File: src/rtl/processador_pkg.sv
// Shared definitions for the processador multicycle core: opcodes, control
// step encoding and the selector for the single internal datapath bus.
package processador_pkg;

  localparam int DATA_W = 16;
  localparam int NREGS  = 8;

  localparam logic [3:0] OP_MV  = 4'b0000;
  localparam logic [3:0] OP_ADD = 4'b0010;
  localparam logic [3:0] OP_SUB = 4'b0011;
  localparam logic [3:0] OP_AND = 4'b0100;
  localparam logic [3:0] OP_OR  = 4'b0101;
  localparam logic [3:0] OP_XOR = 4'b0110;
  localparam logic [3:0] OP_NOP = 4'b1000;
  localparam logic [3:0] OP_MVI = 4'b1010;

  typedef enum logic [1:0] {
    T0 = 2'd0,
    T1 = 2'd1,
    T2 = 2'd2,
    T3 = 2'd3
  } step_t;

  typedef enum logic [2:0] {
    BUS_ZERO = 3'd0,
    BUS_RX   = 3'd1,
    BUS_RY   = 3'd2,
    BUS_IMM  = 3'd3,
    BUS_G    = 3'd4
  } bus_src_t;

  // Opcodes that run the three-step A/G sequence through the ALU.
  function automatic logic is_alu_op(input logic [3:0] op);
    return (op == OP_ADD) || (op == OP_SUB) || (op == OP_AND) ||
           (op == OP_OR)  || (op == OP_XOR);
  endfunction

endpackage

File: src/rtl/processador_alu.sv
// Combinational 16-bit ALU: o_y = i_a <op> i_b, wrapping arithmetic, no flags.
module processador_alu
  import processador_pkg::*;
(
  input  logic [3:0]        i_op,
  input  logic [DATA_W-1:0] i_a,
  input  logic [DATA_W-1:0] i_b,
  output logic [DATA_W-1:0] o_y
);

  // Operation select; non-ALU opcodes produce zero (the result is never stored for them).
  always_comb begin
    o_y = '0;
    case (i_op)
      OP_ADD:  o_y = i_a + i_b;
      OP_SUB:  o_y = i_a - i_b;
      OP_AND:  o_y = i_a & i_b;
      OP_OR:   o_y = i_a | i_b;
      OP_XOR:  o_y = i_a ^ i_b;
      default: o_y = '0;
    endcase
  end

endmodule

File: src/rtl/processador_core.sv
// Multicycle 16-bit processor core: eight GPRs, accumulator A, result
// register G, instruction register IR and a fixed four-step control sequence
// sharing a single datapath bus. One instruction is consumed every 4 clocks.
// Note: resetn is active-high despite its name.
module processador_core
  import processador_pkg::*;
(
  input  logic              clock,
  input  logic [DATA_W-1:0] iin,
  input  logic              resetn,
  output logic [DATA_W-1:0] bus
);

  logic [DATA_W-1:0] r_regs [NREGS];
  logic [DATA_W-1:0] r_a;
  logic [DATA_W-1:0] r_g;
  logic [DATA_W-1:0] r_ir;
  step_t             r_step;

  logic [3:0]        w_op;
  logic [2:0]        w_rx;
  logic [2:0]        w_ry;
  logic [DATA_W-1:0] w_imm;
  bus_src_t          w_src;
  logic              w_wr_rx;
  logic              w_wr_a;
  logic              w_wr_g;
  logic [DATA_W-1:0] w_bus_mux;
  logic [DATA_W-1:0] w_alu_y;

  assign w_op  = r_ir[15:12];
  assign w_rx  = r_ir[11:9];
  assign w_ry  = r_ir[8:6];
  assign w_imm = {10'b0, r_ir[5:0]};

  // Control decode: choose the bus source and register enables for the current step.
  always_comb begin
    w_src   = BUS_ZERO;
    w_wr_rx = 1'b0;
    w_wr_a  = 1'b0;
    w_wr_g  = 1'b0;
    case (r_step)
      T1: begin
        if (w_op == OP_MV) begin
          w_src   = BUS_RY;
          w_wr_rx = 1'b1;
        end else if (w_op == OP_MVI) begin
          w_src   = BUS_IMM;
          w_wr_rx = 1'b1;
        end else if (is_alu_op(w_op)) begin
          w_src  = BUS_RX;
          w_wr_a = 1'b1;
        end
      end
      T2: begin
        if (is_alu_op(w_op)) begin
          w_src  = BUS_RY;
          w_wr_g = 1'b1;
        end
      end
      T3: begin
        if (is_alu_op(w_op)) begin
          w_src   = BUS_G;
          w_wr_rx = 1'b1;
        end
      end
      default: ;
    endcase
  end

  // Bus multiplexer; forced to zero while reset is held so an aborted step shows nothing.
  always_comb begin
    w_bus_mux = '0;
    case (w_src)
      BUS_RX:  w_bus_mux = r_regs[w_rx];
      BUS_RY:  w_bus_mux = r_regs[w_ry];
      BUS_IMM: w_bus_mux = w_imm;
      BUS_G:   w_bus_mux = r_g;
      default: w_bus_mux = '0;
    endcase
  end

  assign bus = resetn ? '0 : w_bus_mux;

  processador_alu u_alu (
    .i_op (w_op),
    .i_a  (r_a),
    .i_b  (bus),
    .o_y  (w_alu_y)
  );

  // Step sequencer and instruction capture; IR is loaded only in T0.
  always_ff @(posedge clock) begin
    if (resetn) begin
      r_step <= T0;
      r_ir   <= '0;
    end else begin
      case (r_step)
        T0: begin
          r_ir   <= iin;
          r_step <= T1;
        end
        T1:      r_step <= T2;
        T2:      r_step <= T3;
        default: r_step <= T0;
      endcase
    end
  end

  // Register file, accumulator and ALU result register; reset wins over any pending write.
  always_ff @(posedge clock) begin
    if (resetn) begin
      for (int i = 0; i < NREGS; i++) r_regs[i] <= '0;
      r_a <= '0;
      r_g <= '0;
    end else begin
      if (w_wr_rx) r_regs[w_rx] <= bus;
      if (w_wr_a)  r_a          <= bus;
      if (w_wr_g)  r_g          <= w_alu_y;
    end
  end

endmodule

File: config.mk
export PLATFORM = asap7
export DESIGN_NAME = processador_core
export DESIGN_NICKNAME = d
export VERILOG_FILES = /design/src/rtl/processador_pkg.sv /design/src/rtl/processador_alu.sv /design/src/rtl/processador_core.sv
export SDC_FILE = /design/constraint.sdc
export NUM_CORES = 1
export LEC_CHECK = 0
export BUFFER_PORTS_ARGS = -buffer_cell BUFx2_ASAP7_75t_R
export CAP_MARGIN = 20
export CORE_MARGIN = 3
export CORE_UTILIZATION = 56
export CORNER = BC
export CTS_CLUSTER_DIAMETER = 10
export DETAILED_ROUTE_END_ITERATION = 8
export GPL_ROUTABILITY_DRIVEN = 0
export PLACE_DENSITY = 0.8
export SLEW_MARGIN = 20
export SYNTH_ARGS = -nofsm -noshare
export SYNTH_HDL_FRONTEND = slang
export SYNTH_SLANG_ARGS = --single-unit
File: constraint.sdc
# times in ps, capacitances in fF
create_clock -name clock -period 1500 [get_ports clock]
set_clock_uncertainty 20 [all_clocks]
set_input_delay 75 -clock clock [delete_from_list [all_inputs] [get_ports clock]]
set_output_delay 75 -clock clock [all_outputs]
set_load 10 [all_outputs]
==> results of run 1 <==
-- worst reg2reg max path, stage delays in order, from the launching register on --
cell and delay (ps):
DFFHQNx1_ASAP7_75t_R 37, BUFx3_ASAP7_75t_R 50, INVx2_ASAP7_75t_R 90, AO21x1_ASAP7_75t_R 43, AO221x1_ASAP7_75t_R 26, OA211x2_ASAP7_75t_R 25, AOI21x1_ASAP7_75t_R 48, AND4x1_ASAP7_75t_R 38
AO21x1_ASAP7_75t_R 15, FAx1_ASAP7_75t_R 26, FAx1_ASAP7_75t_R 36, MAJx2_ASAP7_75t_R 28, MAJx2_ASAP7_75t_R 19, OA31x2_ASAP7_75t_R 24, OR4x1_ASAP7_75t_R 16, NAND3x1_ASAP7_75t_R 14
XOR2x1_ASAP7_75t_R 21, AO221x1_ASAP7_75t_R 23, OA211x2_ASAP7_75t_R 26
-- power by group through the flow --
stage | logic, mW | clock network (mW) | registers, mW
2_1_floorplan | 0.161 | 0 | 0.205
3_3_place_gp | 0.167 | 0 | 0.212
3_5_place_dp | 0.168 | 0 | 0.212
4_1_cts | 0.168 | 0.182 | 0.206
5_1_grt | 0.175 | 0.187 | 0.206
6_report | 0.170 | 0.182 | 0.206
-- cell usage in the layout (no fill, tap or decap), drive strengths merged, types with 2 or more instances in the layout --
cell type	netlist	layout
BUF	117	58
AND3	24	24
FA	2	2
NOR2	49	49
AOI221	3	3
OA21	129	129
DFFHQN	184	184
OR3	58	58
NOR3	2	2
MAJ	12	12
AO21	173	173
AOI21	30	30
OAI21	78	78
OA211	120	120
OA33	6	6
OR4	6	6
OR2	15	15
NAND2	137	137
AND2	64	64
OR5	3	3
AND4	5	5
XOR2	12	12
AOI22	8	8
AO22	12	12
AO32	8	8
OAI22	3	3
OA31	5	5
XNOR2	33	33
AO221	13	13
INV	132	137
CKINVDC	0	7
-- final cells by class --
| cell class | instances | area share, % |
|---|---|---|
| well taps | 128 | 2.08 |
| flip-flops and latches | 184 | 29.9 |
| multi-input cells | 1015 | 59.0 |
| clock inverters | 12 | 1.66 |
| repair buffers | 38 | 1.58 |
| inverters | 132 | 3.25 |
| clock buffers | 20 | 2.49 |
-- sequential cells by signal (all words and copies together) (netlist names), named ones only --
name and flops:
r_step 2, r_g 16, r_a 16, r_ir 16
r_regs 128
-- through the flow --
stage | hold WS [ps] | cells | utilization (%) | setup WS, ps | total power [mW]
after CTS | 7.41 | 1529 | 59.0 | 881 | 0.556
final | 8.92 | 1529 | 59.0 | 872 | 0.558
after floorplan | 20.6 | 1448 | - | 983 | 0.366
after global routing | 6.49 | 1529 | 59.0 | 856 | 0.569
after detailed placement | 22.7 | 1497 | 56.6 | 879 | 0.380
after global placement | 22.6 | 1497 | 56.6 | 886 | 0.379
-- final timing paths --
path / from / to / slack [ps] / cells after the start
worst max register to register: register / r_g[11]$_SDFFE_PP0P_ / 872 / 18
worst min-delay path: iin[2] / r_ir[2]$_SDFFE_PP0P_ / 9 / 2
worst min register to register: r_regs[6][13]$_SDFFCE_PN0P_ / r_regs[6][13]$_SDFFCE_PN0P_ / 23 / 2
worst max-delay path: register / r_g[11]$_SDFFE_PP0P_ / 872 / 18
-- layer usage --
layer	up-vias	part of all wire, %	global-route usage (%)
M5	5	2.2	1.63
M4	88	15	2.89
M2	7026	35	19.7
M7	-	0.024	0
M1	4912	-	-
M6	2	0.072	0
M3	1049	48	17.6
-- kinds of logic after synthesis --
family | Yosys count | synth area share, %
buffers and inverters | 249 | 8.44
adders and majority gates | 14 | 1.14
and+or+nand+nor | 365 | 18.7
xor gates and xnor gates | 45 | 4.19
DFF | 184 | 30.8
AOI/OAI and AO/OA | 591 | 36.7
==> impl_metrics.csv, run 1 <==
group,metric,value,unit
synth,yosys_most_used_dff,"DFFHQNx1_ASAP7_75t_R",
power_and_ir_drop,sw_frac_of_total,32.8,%
setup_path,critical_path_arrival,670,ps
drt,dr.first_iter.drc_count,383,
timing,maximum_clock_rate,1590,MHz
global_route,first_pass_grt_wire_length,6.26,mm
power_and_ir_drop,p_per_area,3110,nW/um2
setup_path,timing.critical_path.cells,"BUFx3 -> INVx2 -> AO21x1 -> AO221x1 -> OA211x2 -> AOI21x1 -> AND4x1 -> AO21x1 -> FAx1 -> FAx1 -> MAJx2 -> MAJx2 -> OA31x2 -> OR4x1 -> NAND3x1 -> XOR2x1 -> AO221x1 -> OA211x2",
clocking,tritoncts.num_buffers,17,
layout,nFillCells,1529,
synth,synth-async-reset-ratio,0,%
floorplan,die_height,23.6,um
clocking,tritoncts,"built",
clocking,clock_sinks,184,
timing,rsz0062_at_grt,"false",
drt,avgRoutedWirePerCell,2.72,um
floorplan,placement_rows,64,
floorplan,ios,34,
global_route,largest_net_degree_at_the_start_of_global_routing,65,
setup_path,critPathRequiredTime,1542,ps
layout,num-nets-final,1408,
clocking,cts.root.buffer_cell,"BUFx4_ASAP7_75t_R",
timing,period_share,41.9,%
clocking,htree_num_levels,4,
setup_path,longest_individual_stage_delay_on_the_worst_path,72,ps
synth,netlist.top_cell.by_area,"DFFHQNx1_ASAP7_75t_R",
setup_path,timing.critical_path.max_delay_family,"compound AO/OA/AOI/OAI gates",
timing,timing.final.hold_violations,0,
power_and_ir_drop,total_switching_power,0.183,mW
clocking,post_cts_setup_repair_buffer_count,0,
synth,synth_cell_types,45,
synth,post_synth_most_frequent_cells,"DFFHQNx1_ASAP7_75t_R, AO21x1_ASAP7_75t_R, NAND2x1_ASAP7_75t_R",
outcome,outcome,"completed",
setup_path,startpoint_type,"register",
layout,antennaDiodeCount,0,
clocking,worst_setup_hold_path_clk_slew,15,ps
setup_path,worstSetupEndpointType,"register",
floorplan,fp.coreArea,304,um2
place,port_buffers,33,
global_route,vias_in_the_first_global_route,11400,
synth,postSynthAreaPerCell,0.120,um2
worst_hold_path,holdCritPathClass,"in -> reg",
drt,drt-pass1-iter-count,4,
floorplan,floorplan.die.width,23.6,um
power_and_ir_drop,peakVddDrop,1.60,mV
timing,final-max-slew-violation-count,0,
layout,layout.cell_area.non_filler,180,um2
timing,final_tns_setup,0,ps
power_and_ir_drop,comb_power_share,30.5,%
floorplan,design.die.area,559,um2
layout,drive_gt1_share,33.5,%
synth,synth_area_leaders,"DFFHQNx1_ASAP7_75t_R, AO21x1_ASAP7_75t_R, OA211x2_ASAP7_75t_R",
drt,finalWirelength,4.16,mm
clocking,clkLatencyLatePin,66,ps
clocking,cts-hold-fix-buffers,0,
global_route,gr-total-overflow,0,
power_and_ir_drop,power_report.internal_total,0.375,mW
place,dpl-instance-area,172,um2
timing,measured_slew_at_the_worst_slew_check_pin,227,ps
synth,ys_seq_elements,184,
setup_path,worst_path_slowest_cell,"INVx2_ASAP7_75t_R",
floorplan,initial_core_util,57.3,%
timing,final_number_of_setup_violating_endpoints,0,
global_route,groute.usage.overall,8.67,%
drt,post_drt_via_cell_ratio,8.56,
drt,m2_wirelength,1.44,mm
drt,remaining_drc_errors,0,
synth,syn-cell-area,174,um2
power_and_ir_drop,clkPwrFrac,32.6,%
timing,post_layout_min_period,628,ps
drt,dr_total_vias,13100,
clocking,cts.path.max_buffers,2,
synth,synth_sequential_area_ratio,30.8,%
place,detailedPlacementHpwl,2.80,mm
timing,max_slew_margin,28.9,%
layout,multi_input_area,106,um2
layout,sequential_cell_area,53.7,um2
synth,yosys_warnings,1,
drt,total_m4_wirelength_after_detailed_routing,625,um
power_and_ir_drop,static-leakage-power,127,nW
synth,synth_largest_type_area_fraction,30.8,%
power_and_ir_drop,seq_power_share,36.9,%
drt,wl_m3,2.00,mm
synth,syn_inst,1448,
clocking,postCtsResizedCells,0,
synth,syn-num-nets,1468,
setup_path,setup.worst_path.class,"reg -> reg",
synth,synth.most_common_cell,"DFFHQNx1_ASAP7_75t_R",
drt,drtAntennaViolNets,0,
layout,flow.area_growth_from_synthesis,2.98,%
setup_path,crit_buf_inv,2,
setup_path,path_max_fanout,62,
job,cap_violations,0,
No activity file was read; power rests on OpenSTA's default activity.
==> run 2, diff against run 1 <==
ABC_AREA = 1   (was default)
PLACE_DENSITY = 0.83   (was 0.8)
clock period = 520 ps   (was 1500 ps; I/O delays follow)
==> run 2 against run 1 <==
Against the previous run:
- combinational power rose to 2.9 times the previous value
- clock-buffer cell count increased by 5
- final cell count increased by 8.4%
- critical endpoint is now r_g[15]$_SDFFE_PP0P_
- largest power group unchanged
- wire length grew 9.3%
- sequential cell count is the same
- sequential power increased to 2.8 times the previous value
==> impl_metrics.csv, run 2 <==
group,metric,value,unit
place,post-place-cells,1555,
layout,nFillCells,1477,
setup_path,critPathRequiredTime,563,ps
worst_hold_path,holdCritPathClass,"in -> reg",
power_and_ir_drop,peakVddDrop,2.98,mV
clocking,tritoncts,"built",
synth,synth.most_common_cell,"DFFHQNx1_ASAP7_75t_R",
power_and_ir_drop,comb_power_share,30.7,%
power_and_ir_drop,seq_power_share,36.2,%
synth,yosys_most_used_dff,"DFFHQNx1_ASAP7_75t_R",
drt,dr.first_iter.drc_count,251,
outcome,outcome,"completed",
power_and_ir_drop,sw_frac_of_total,35.1,%
floorplan,placement_rows,65,
synth,synth_largest_type_area_fraction,29.9,%
drt,drt-pass1-iter-count,4,
setup_path,worstSetupPathDepth,21,
synth,synth_cell_types,33,
layout,layout_common_cells,"DFFHQNx1_ASAP7_75t_R, OAI21x1_ASAP7_75t_R, INVx1_ASAP7_75t_R, AOI21x1_ASAP7_75t_R, NOR2x1_ASAP7_75t_R",
synth,synth_sequential_area_ratio,29.9,%
global_route,largest_net_degree_at_the_start_of_global_routing,51,
global_route,groute.usage.overall,9.45,%
drt,dr_total_vias,14100,
layout,antennaDiodeCount,0,
layout,regMostFlops,"r_regs",
setup_path,timing.critical_path.max_delay_family,"compound AO/OA/AOI/OAI gates",
floorplan,die_height,23.9,um
drt,finalWirelength,4.55,mm
timing,period_share,97.6,%
synth,synth_area_leaders,"DFFHQNx1_ASAP7_75t_R, OAI21x1_ASAP7_75t_R, AOI21x1_ASAP7_75t_R",
timing,final_tns_setup,0,ps
setup_path,startpoint_type,"register",
setup_path,longest_individual_stage_delay_on_the_worst_path,65,ps
timing,final_number_of_setup_violating_endpoints,0,
drt,drtAntennaViolNets,0,
synth,yosys_warnings,1,
layout,num-nets-final,1535,
synth,syn-cell-area,180,um2
clocking,clock_sinks,184,
drt,post_drt_via_cell_ratio,8.48,
power_and_ir_drop,clkPwrFrac,33.1,%
synth,post_synth_most_frequent_cells,"DFFHQNx1_ASAP7_75t_R, OAI21x1_ASAP7_75t_R, INVx1_ASAP7_75t_R",
place,port_buffers,33,
job,cap_violations,0,
setup_path,setup.worst_path.class,"reg -> reg",
timing,maximum_clock_rate,1970,MHz
layout,drive_gt1_share,20.5,%
setup_path,worst_case_register_to_register_setup_slack,13,ps
clocking,post_cts_setup_repair_buffer_count,0,
synth,syn-num-nets,1467,
setup_path,timing.critical_path.cells,"INVx2 -> BUFx6f -> AO21x1 -> AOI21x1 -> OAI21x1 -> AOI21x1 -> OAI21x1 -> INVx2 -> OAI21x1 -> NAND2x1 -> INVx1 -> AOI21x1 -> OAI21x1 -> NAND2x1 -> NOR2x1 -> NAND2x2 -> NOR2x1 -> INVx1 -> AOI21x1 -> OAI21x1 -> AOI21x1",
global_route,gr-total-overflow,0,
setup_path,worstSetupEndpointType,"register",
setup_path,path_max_fanout,40,
floorplan,initial_core_util,57.2,%
global_route,vias_in_the_first_global_route,12500,
setup_path,critical_path_arrival,550,ps
floorplan,fp.coreArea,314,um2
setup_path,cp-endpoint,"r_g[15]$_SDFFE_PP0P_",
layout,final_cell_count_no_fill,1658,
synth,syn_inst,1447,
setup_path,crit_buf_inv,5,
floorplan,design.die.area,571,um2
clocking,tritoncts.num_buffers,17,
setup_path,worst_path_slowest_cell,"DFFHQNx2_ASAP7_75t_R",
power_and_ir_drop,power_report.internal_total,1.03,mW
timing,max_slew_margin,43.4,%
global_route,first_pass_grt_wire_length,6.88,mm
floorplan,floorplan.die.width,23.9,um
clocking,htree_num_levels,4,
clocking,cts-hold-fix-buffers,71,
setup_path,worstReg2RegEnd,"r_g[15]$_SDFFE_PP0P_",
timing,timing.final.hold_violations,0,
synth,synth-async-reset-ratio,0,%
setup_path,reg2reg_depth,21,
timing,rsz0062_at_grt,"false",
layout,sequential_cell_area,53.7,um2
place,detailedPlacementHpwl,3.17,mm
layout,final_common_cell,"DFFHQNx1_ASAP7_75t_R",
clocking,clkLatencyLatePin,65,ps
timing,post_layout_min_period,507,ps
clocking,cts.root.buffer_cell,"BUFx4_ASAP7_75t_R",
clocking,postCtsResizedCells,0,
drt,avgRoutedWirePerCell,2.74,um
layout,flow.area_growth_from_synthesis,8.18,%
synth,ys_seq_elements,184,
power_and_ir_drop,p_per_area,8190,nW/um2
synth,netlist.top_cell.by_area,"DFFHQNx1_ASAP7_75t_R",
clocking,worst_setup_hold_path_clk_slew,14,ps
timing,measured_slew_at_the_worst_slew_check_pin,181,ps
layout,multi_input_area,112,um2
timing,final-max-slew-violation-count,0,
layout,largest_register_ffs,128,
floorplan,ios,34,
clocking,cts.path.max_buffers,2,
power_and_ir_drop,total_switching_power,0.559,mW
power_and_ir_drop,static-leakage-power,117,nW
synth,postSynthAreaPerCell,0.124,um2
drt,remaining_drc_errors,0,
-- run 2: how the worst min path moves through the flow --
stage,start,endpoint,slack (ps),cells after the start
floorplan,iin[14],r_ir[14]$_SDFFE_PP0P_,12,1
global placement,r_regs[3][12]$_SDFFCE_PN0P_,r_regs[3][12]$_SDFFCE_PN0P_,16,1
detailed placement,r_regs[7][12]$_SDFFCE_PN0P_,r_regs[7][12]$_SDFFCE_PN0P_,17,1
CTS,iin[0],r_ir[0]$_SDFFE_PP0P_,0.2,6
global route,iin[0],r_ir[0]$_SDFFE_PP0P_,3,6
finish,iin[10],register,4,6
-- run 2: worst register-to-register path: stages (launching register included) --
cell and delay, ps:
DFFHQNx2_ASAP7_75t_R 65, INVx2_ASAP7_75t_R 30, BUFx6f_ASAP7_75t_R 30, AO21x1_ASAP7_75t_R 64, AOI21x1_ASAP7_75t_R 11, OAI21x1_ASAP7_75t_R 10
AOI21x1_ASAP7_75t_R 16, OAI21x1_ASAP7_75t_R 33, INVx2_ASAP7_75t_R 28, OAI21x1_ASAP7_75t_R 20, NAND2x1_ASAP7_75t_R 26, INVx1_ASAP7_75t_R 17
AOI21x1_ASAP7_75t_R 12, OAI21x1_ASAP7_75t_R 13, NAND2x1_ASAP7_75t_R 21, NOR2x1_ASAP7_75t_R 22, NAND2x2_ASAP7_75t_R 16, NOR2x1_ASAP7_75t_R 15
INVx1_ASAP7_75t_R 11, AOI21x1_ASAP7_75t_R 10, OAI21x1_ASAP7_75t_R 11, AOI21x1_ASAP7_75t_R 8
-- run 2: cells by family after synthesis --
group	after synthesis	share of synthesized area, %
XOR/XNOR	19	1.71
AO/OA/AOI/OAI	658	42.9
AND/OR/NAND/NOR	327	17.3
flip-flops	184	29.9
buffers and inverters	256	7.97
adder cells (fa/ha/maj)	3	0.300
-- run 2: layout make-up --
type	count	area share, %
multi-input cells	1007	57.4
clock inverters	7	0.593
well taps	130	1.95
clock buffers	25	2.78
inverters	158	3.62
repair buffers	147	5.96
flip-flops and latches	184	27.6
-- run 2: per-stage QoR --
stage / hold slack (ps) / total power, mW / util, % / area, um2 / worst slack (ps)
global route: 2.74 / 1.62 / 61.9 / 194 / 4.91
global placement: 16.0 / 1.06 / 58.2 / 183 / 35.3
floorplan: 11.6 / 1.01 / - / 180 / 11.7
CTS: 0.231 / 1.58 / 61.9 / 194 / 23.1
finish: 4.32 / 1.59 / 61.9 / 194 / 12.5
detailed placement: 17.0 / 1.06 / 58.2 / 183 / 24.2
-- run 2: routing by layer --
| metal | routed length [um] | share of wire [%] | track usage [%] |
|---|---|---|---|
| M5 | 101 | 2.2 | 1.73 |
| M7 | 0 | 0 | 0 |
| M2 | 1460 | 32 | 20.3 |
| M3 | 2330 | 51 | 20.3 |
| M6 | 0 | 0 | 0 |
| M4 | 658 | 14 | 3.11 |
-- run 2: power by group through the flow --
| stage | Clock [mW] | Combinational (mW) | Sequential [mW] |
|---|---|---|---|
| 2_1_floorplan | 0 | 0.425 | 0.585 |
| 3_3_place_gp | 0 | 0.462 | 0.593 |
| 5_1_grt | 0.539 | 0.505 | 0.577 |
| 6_report | 0.526 | 0.489 | 0.576 |
| 3_5_place_dp | 0 | 0.467 | 0.594 |
| 4_1_cts | 0.524 | 0.482 | 0.576 |
==> run 3, diff against run 2 <==
SYNTH_HIERARCHICAL = 1   (was default)
SYNTH_MINIMUM_KEEP_SIZE = 0   (was default)
==> run 3 against run 2 <==
Against the previous run:
- global-route usage fell by 0.93 points
- total power rose by 7.9%
- synthesized cell count rose by 18%
- via count rose by 7.2%
- maximum frequency fell by 1.7%
- combinational power rose by 33%
- die area rose by 12%
- worst setup slack got worse by 8.7 ps
- non-clock buffer count rose by 16
- critical path depth rose by 2
==> impl_metrics.csv, run 3 <==
group,metric,value,unit
setup_path,longest_individual_stage_delay_on_the_worst_path,45,ps
synth,synth_sequential_area_ratio,25.6,%
drt,remaining_drc_errors,0,
setup_path,timing.critical_path.max_delay_family,"simple AND/OR/NAND/NOR gates",
floorplan,initial_core_util,57.4,%
synth,syn_inst,1714,
job,cap_violations,0,
power_and_ir_drop,static-leakage-power,141,nW
setup_path,startpoint_type,"register",
synth,netlist.top_cell.by_area,"DFFHQNx1_ASAP7_75t_R",
global_route,first_pass_grt_wire_length,7.22,mm
drt,dr.first_iter.drc_count,258,
floorplan,die_height,25.3,um
layout,antennaDiodeCount,0,
setup_path,critical_path_arrival,551,ps
timing,max_slew_margin,36.3,%
global_route,vias_in_the_first_global_route,13800,
layout,nFillCells,1708,
synth,synth_largest_type_area_fraction,25.6,%
timing,measured_slew_at_the_worst_slew_check_pin,204,ps
layout,largest_register_ffs,128,
timing,maximum_clock_rate,1940,MHz
clocking,clkLatencyLatePin,70,ps
layout,flow.area_growth_from_synthesis,6.90,%
drt,avgRoutedWirePerCell,2.35,um
clocking,cts.path.max_buffers,2,
clocking,post_cts_setup_repair_buffer_count,0,
global_route,largest_net_degree_at_the_start_of_global_routing,70,
floorplan,design.die.area,642,um2
synth,postSynthAreaPerCell,0.122,um2
drt,drtAntennaViolNets,0,
power_and_ir_drop,overall_power,1.72,mW
layout,post-route-util,61.4,%
timing,final_number_of_setup_violating_endpoints,0,
synth,synth-async-reset-ratio,0,%
layout,final_common_cell,"OAI21x1_ASAP7_75t_R",
synth,ys_seq_elements,184,
timing,timing.final.hold_violations,0,
setup_path,critical_path.most_common_cell,"OAI21x1_ASAP7_75t_R",
timing,rsz0062_at_grt,"false",
clocking,tritoncts,"built",
place,post-place-cells,1828,
layout,layout_common_cells,"OAI21x1_ASAP7_75t_R, INVx1_ASAP7_75t_R, DFFHQNx1_ASAP7_75t_R, NAND3x1_ASAP7_75t_R, AOI21x1_ASAP7_75t_R",
place,detailedPlacementHpwl,3.17,mm
floorplan,floorplan.die.width,25.3,um
synth,yosys_most_used_dff,"DFFHQNx1_ASAP7_75t_R",
layout,regMostFlops,"r_regs",
power_and_ir_drop,seq_power_share,33.3,%
timing,post_layout_min_period,516,ps
setup_path,critPathRequiredTime,555,ps
drt,post_drt_via_cell_ratio,7.82,
power_and_ir_drop,total_switching_power,0.645,mW
floorplan,ios,34,
clocking,worst_setup_hold_path_clk_slew,17,ps
power_and_ir_drop,power_report.internal_total,1.07,mW
power_and_ir_drop,comb_power_share,37.8,%
synth,post_synth_most_frequent_cells,"OAI21x1_ASAP7_75t_R, INVx1_ASAP7_75t_R, DFFHQNx1_ASAP7_75t_R",
clocking,clock_sinks,184,
drt,drt-pass1-iter-count,4,
global_route,gr-total-overflow,0,
timing,final-max-slew-violation-count,0,
power_and_ir_drop,p_per_area,7670,nW/um2
setup_path,worstSetupEndpointType,"register",
layout,num-nets-final,1793,
timing,period_share,99.3,%
synth,syn-cell-area,209,um2
power_and_ir_drop,peakVddDrop,3.06,mV
setup_path,worst_path_slowest_cell,"DFFHQNx2_ASAP7_75t_R",
setup_path,setup.worst_path.class,"reg -> reg",
synth,synth.most_common_cell,"OAI21x1_ASAP7_75t_R",
clocking,tritoncts.num_buffers,17,
power_and_ir_drop,clkPwrFrac,28.9,%
layout,drive_gt1_share,21.7,%
setup_path,crit_buf_inv,4,
setup_path,timing.critical_path.cells,"BUFx6f -> BUFx6f -> AO21x1 -> OAI21x1 -> NOR2x1 -> OAI21x1 -> OAI21x1 -> INVx2 -> NOR2x1 -> NAND2x1 -> NOR2x1 -> AOI21x1 -> NAND2x1 -> AOI21x1 -> NOR2x2 -> NAND2x2 -> NOR2x2 -> INVx1 -> NOR2x1 -> OAI21x1 -> NAND2x1 -> OAI21x1 -> OA211x2",
floorplan,placement_rows,70,
clocking,cts.root.buffer_cell,"BUFx4_ASAP7_75t_R",
clocking,htree_num_levels,4,
worst_hold_path,holdCritPathClass,"in -> reg",
drt,dr_total_vias,15100,
setup_path,path_max_fanout,61,
layout,final_cell_count_no_fill,1927,
power_and_ir_drop,sw_frac_of_total,37.6,%
floorplan,fp.coreArea,364,um2
place,port_buffers,33,
place,dp_worst_setup_slack,25.3,ps
synth,synth_area_leaders,"DFFHQNx1_ASAP7_75t_R, OAI21x1_ASAP7_75t_R, NAND3x1_ASAP7_75t_R",
synth,synth_cell_types,36,
synth,yosys_warnings,33,
timing,postLayoutSetupSlackWorst,3.87,ps
drt,finalWirelength,4.52,mm
global_route,groute.usage.overall,8.53,%
timing,final_tns_setup,0,ps
outcome,outcome,"completed",
synth,syn-num-nets,1733,
[run 3: changes by cell type in the layout (fill, tap and decap cells not counted), sizes merged, moves of 51 or more]
cell	delta
OAI22	-94
OA21	-51
INV	+96
NAND3	+140
AOI211	+51
OAI21	+135
AND2	+64
[run 3: per-layer routing]
| metal | share of wire (%) | track usage (%) | wire length [um] | up-vias |
|---|---|---|---|---|
| M1 | - | - | - | 5802 |
| M2 | 36 | 19.5 | 1610 | 8283 |
| M3 | 52 | 18.0 | 2340 | 901 |
| M4 | 10 | 1.67 | 474 | 81 |
| M5 | 2.2 | 1.71 | 101 | 0 |
| M6 | 0 | 0 | 0 | 0 |
| M7 | 0 | 0 | 0 | - |
[run 3: final cells by class]
class                   count  area (um2)  area share, %
well taps                 140        4.08           1.82
repair buffers            163        13.7           6.11
multi-input cells        1156         135           60.2
clock inverters             9        1.28          0.574
clock buffers              23        4.83           2.16
flip-flops and latches    184        53.7           24.0
inverters                 252        11.5           5.14
[run 3: power by group through the flow]
stage	clock network [mW]	registers [mW]	logic, mW
finish	0.496	0.572	0.649
global route	0.512	0.572	0.672
CTS	0.496	0.572	0.643
detailed placement	0	0.590	0.627
global placement	0	0.589	0.620
floorplan	0	0.585	0.570
[run 3: per-stage QoR]
step           hold slack, ps  instance area [um2]
5_1_grt                  3.27                  224
3_3_place_gp             25.2                  213
3_5_place_dp             25.2                  213
2_1_floorplan            17.1                  209
6_report                 7.19                  224
4_1_cts                  4.80                  224
[run 3: timing repair]
action | in CTS | in global routing
hold buffers | 67 | 0
hold endpoints to repair | 38 | 0
resized for setup | 0 | 2
setup endpoints to repair | 0 | 4
[run 3: worst paths after layout]
| kind | from | to | slack, ps | cells after the start |
|---|---|---|---|---|
| setup / recovery | register | r_g[14]$_SDFFE_PP0P_ | 4 | 23 |
| hold / removal | iin[2] | r_ir[2]$_SDFFE_PP0P_ | 7 | 6 |
| setup reg to reg | register | r_g[14]$_SDFFE_PP0P_ | 4 | 23 |
| hold reg to reg | r_a[14]$_SDFFE_PP0P_ | r_a[14]$_SDFFE_PP0P_ | 26 | 2 |
[run 3: worst register-to-register path: stages (launching register included)]
cell and delay [ps]:
DFFHQNx2_ASAP7_75t_R 45, BUFx6f_ASAP7_75t_R 25, BUFx6f_ASAP7_75t_R 81, AO21x1_ASAP7_75t_R 25, OAI21x1_ASAP7_75t_R 10, NOR2x1_ASAP7_75t_R 14, OAI21x1_ASAP7_75t_R 16, OAI21x1_ASAP7_75t_R 12
INVx2_ASAP7_75t_R 18, NOR2x1_ASAP7_75t_R 23, NAND2x1_ASAP7_75t_R 23, NOR2x1_ASAP7_75t_R 14, AOI21x1_ASAP7_75t_R 21, NAND2x1_ASAP7_75t_R 12, AOI21x1_ASAP7_75t_R 20, NOR2x2_ASAP7_75t_R 21
NAND2x2_ASAP7_75t_R 20, NOR2x2_ASAP7_75t_R 12, INVx1_ASAP7_75t_R 8, NOR2x1_ASAP7_75t_R 14, OAI21x1_ASAP7_75t_R 13, NAND2x1_ASAP7_75t_R 8, OAI21x1_ASAP7_75t_R 10, OA211x2_ASAP7_75t_R 21
[run 3: logic make-up after synthesis]
| group | count (synthesis) | synth area share, % |
|---|---|---|
| compound gates | 612 | 34.8 |
| xor+xnor | 18 | 1.41 |
| fa+ha+maj | 2 | 0.160 |
| buf+inv | 374 | 10.0 |
| flops | 184 | 25.6 |
| simple gates | 524 | 27.9 |
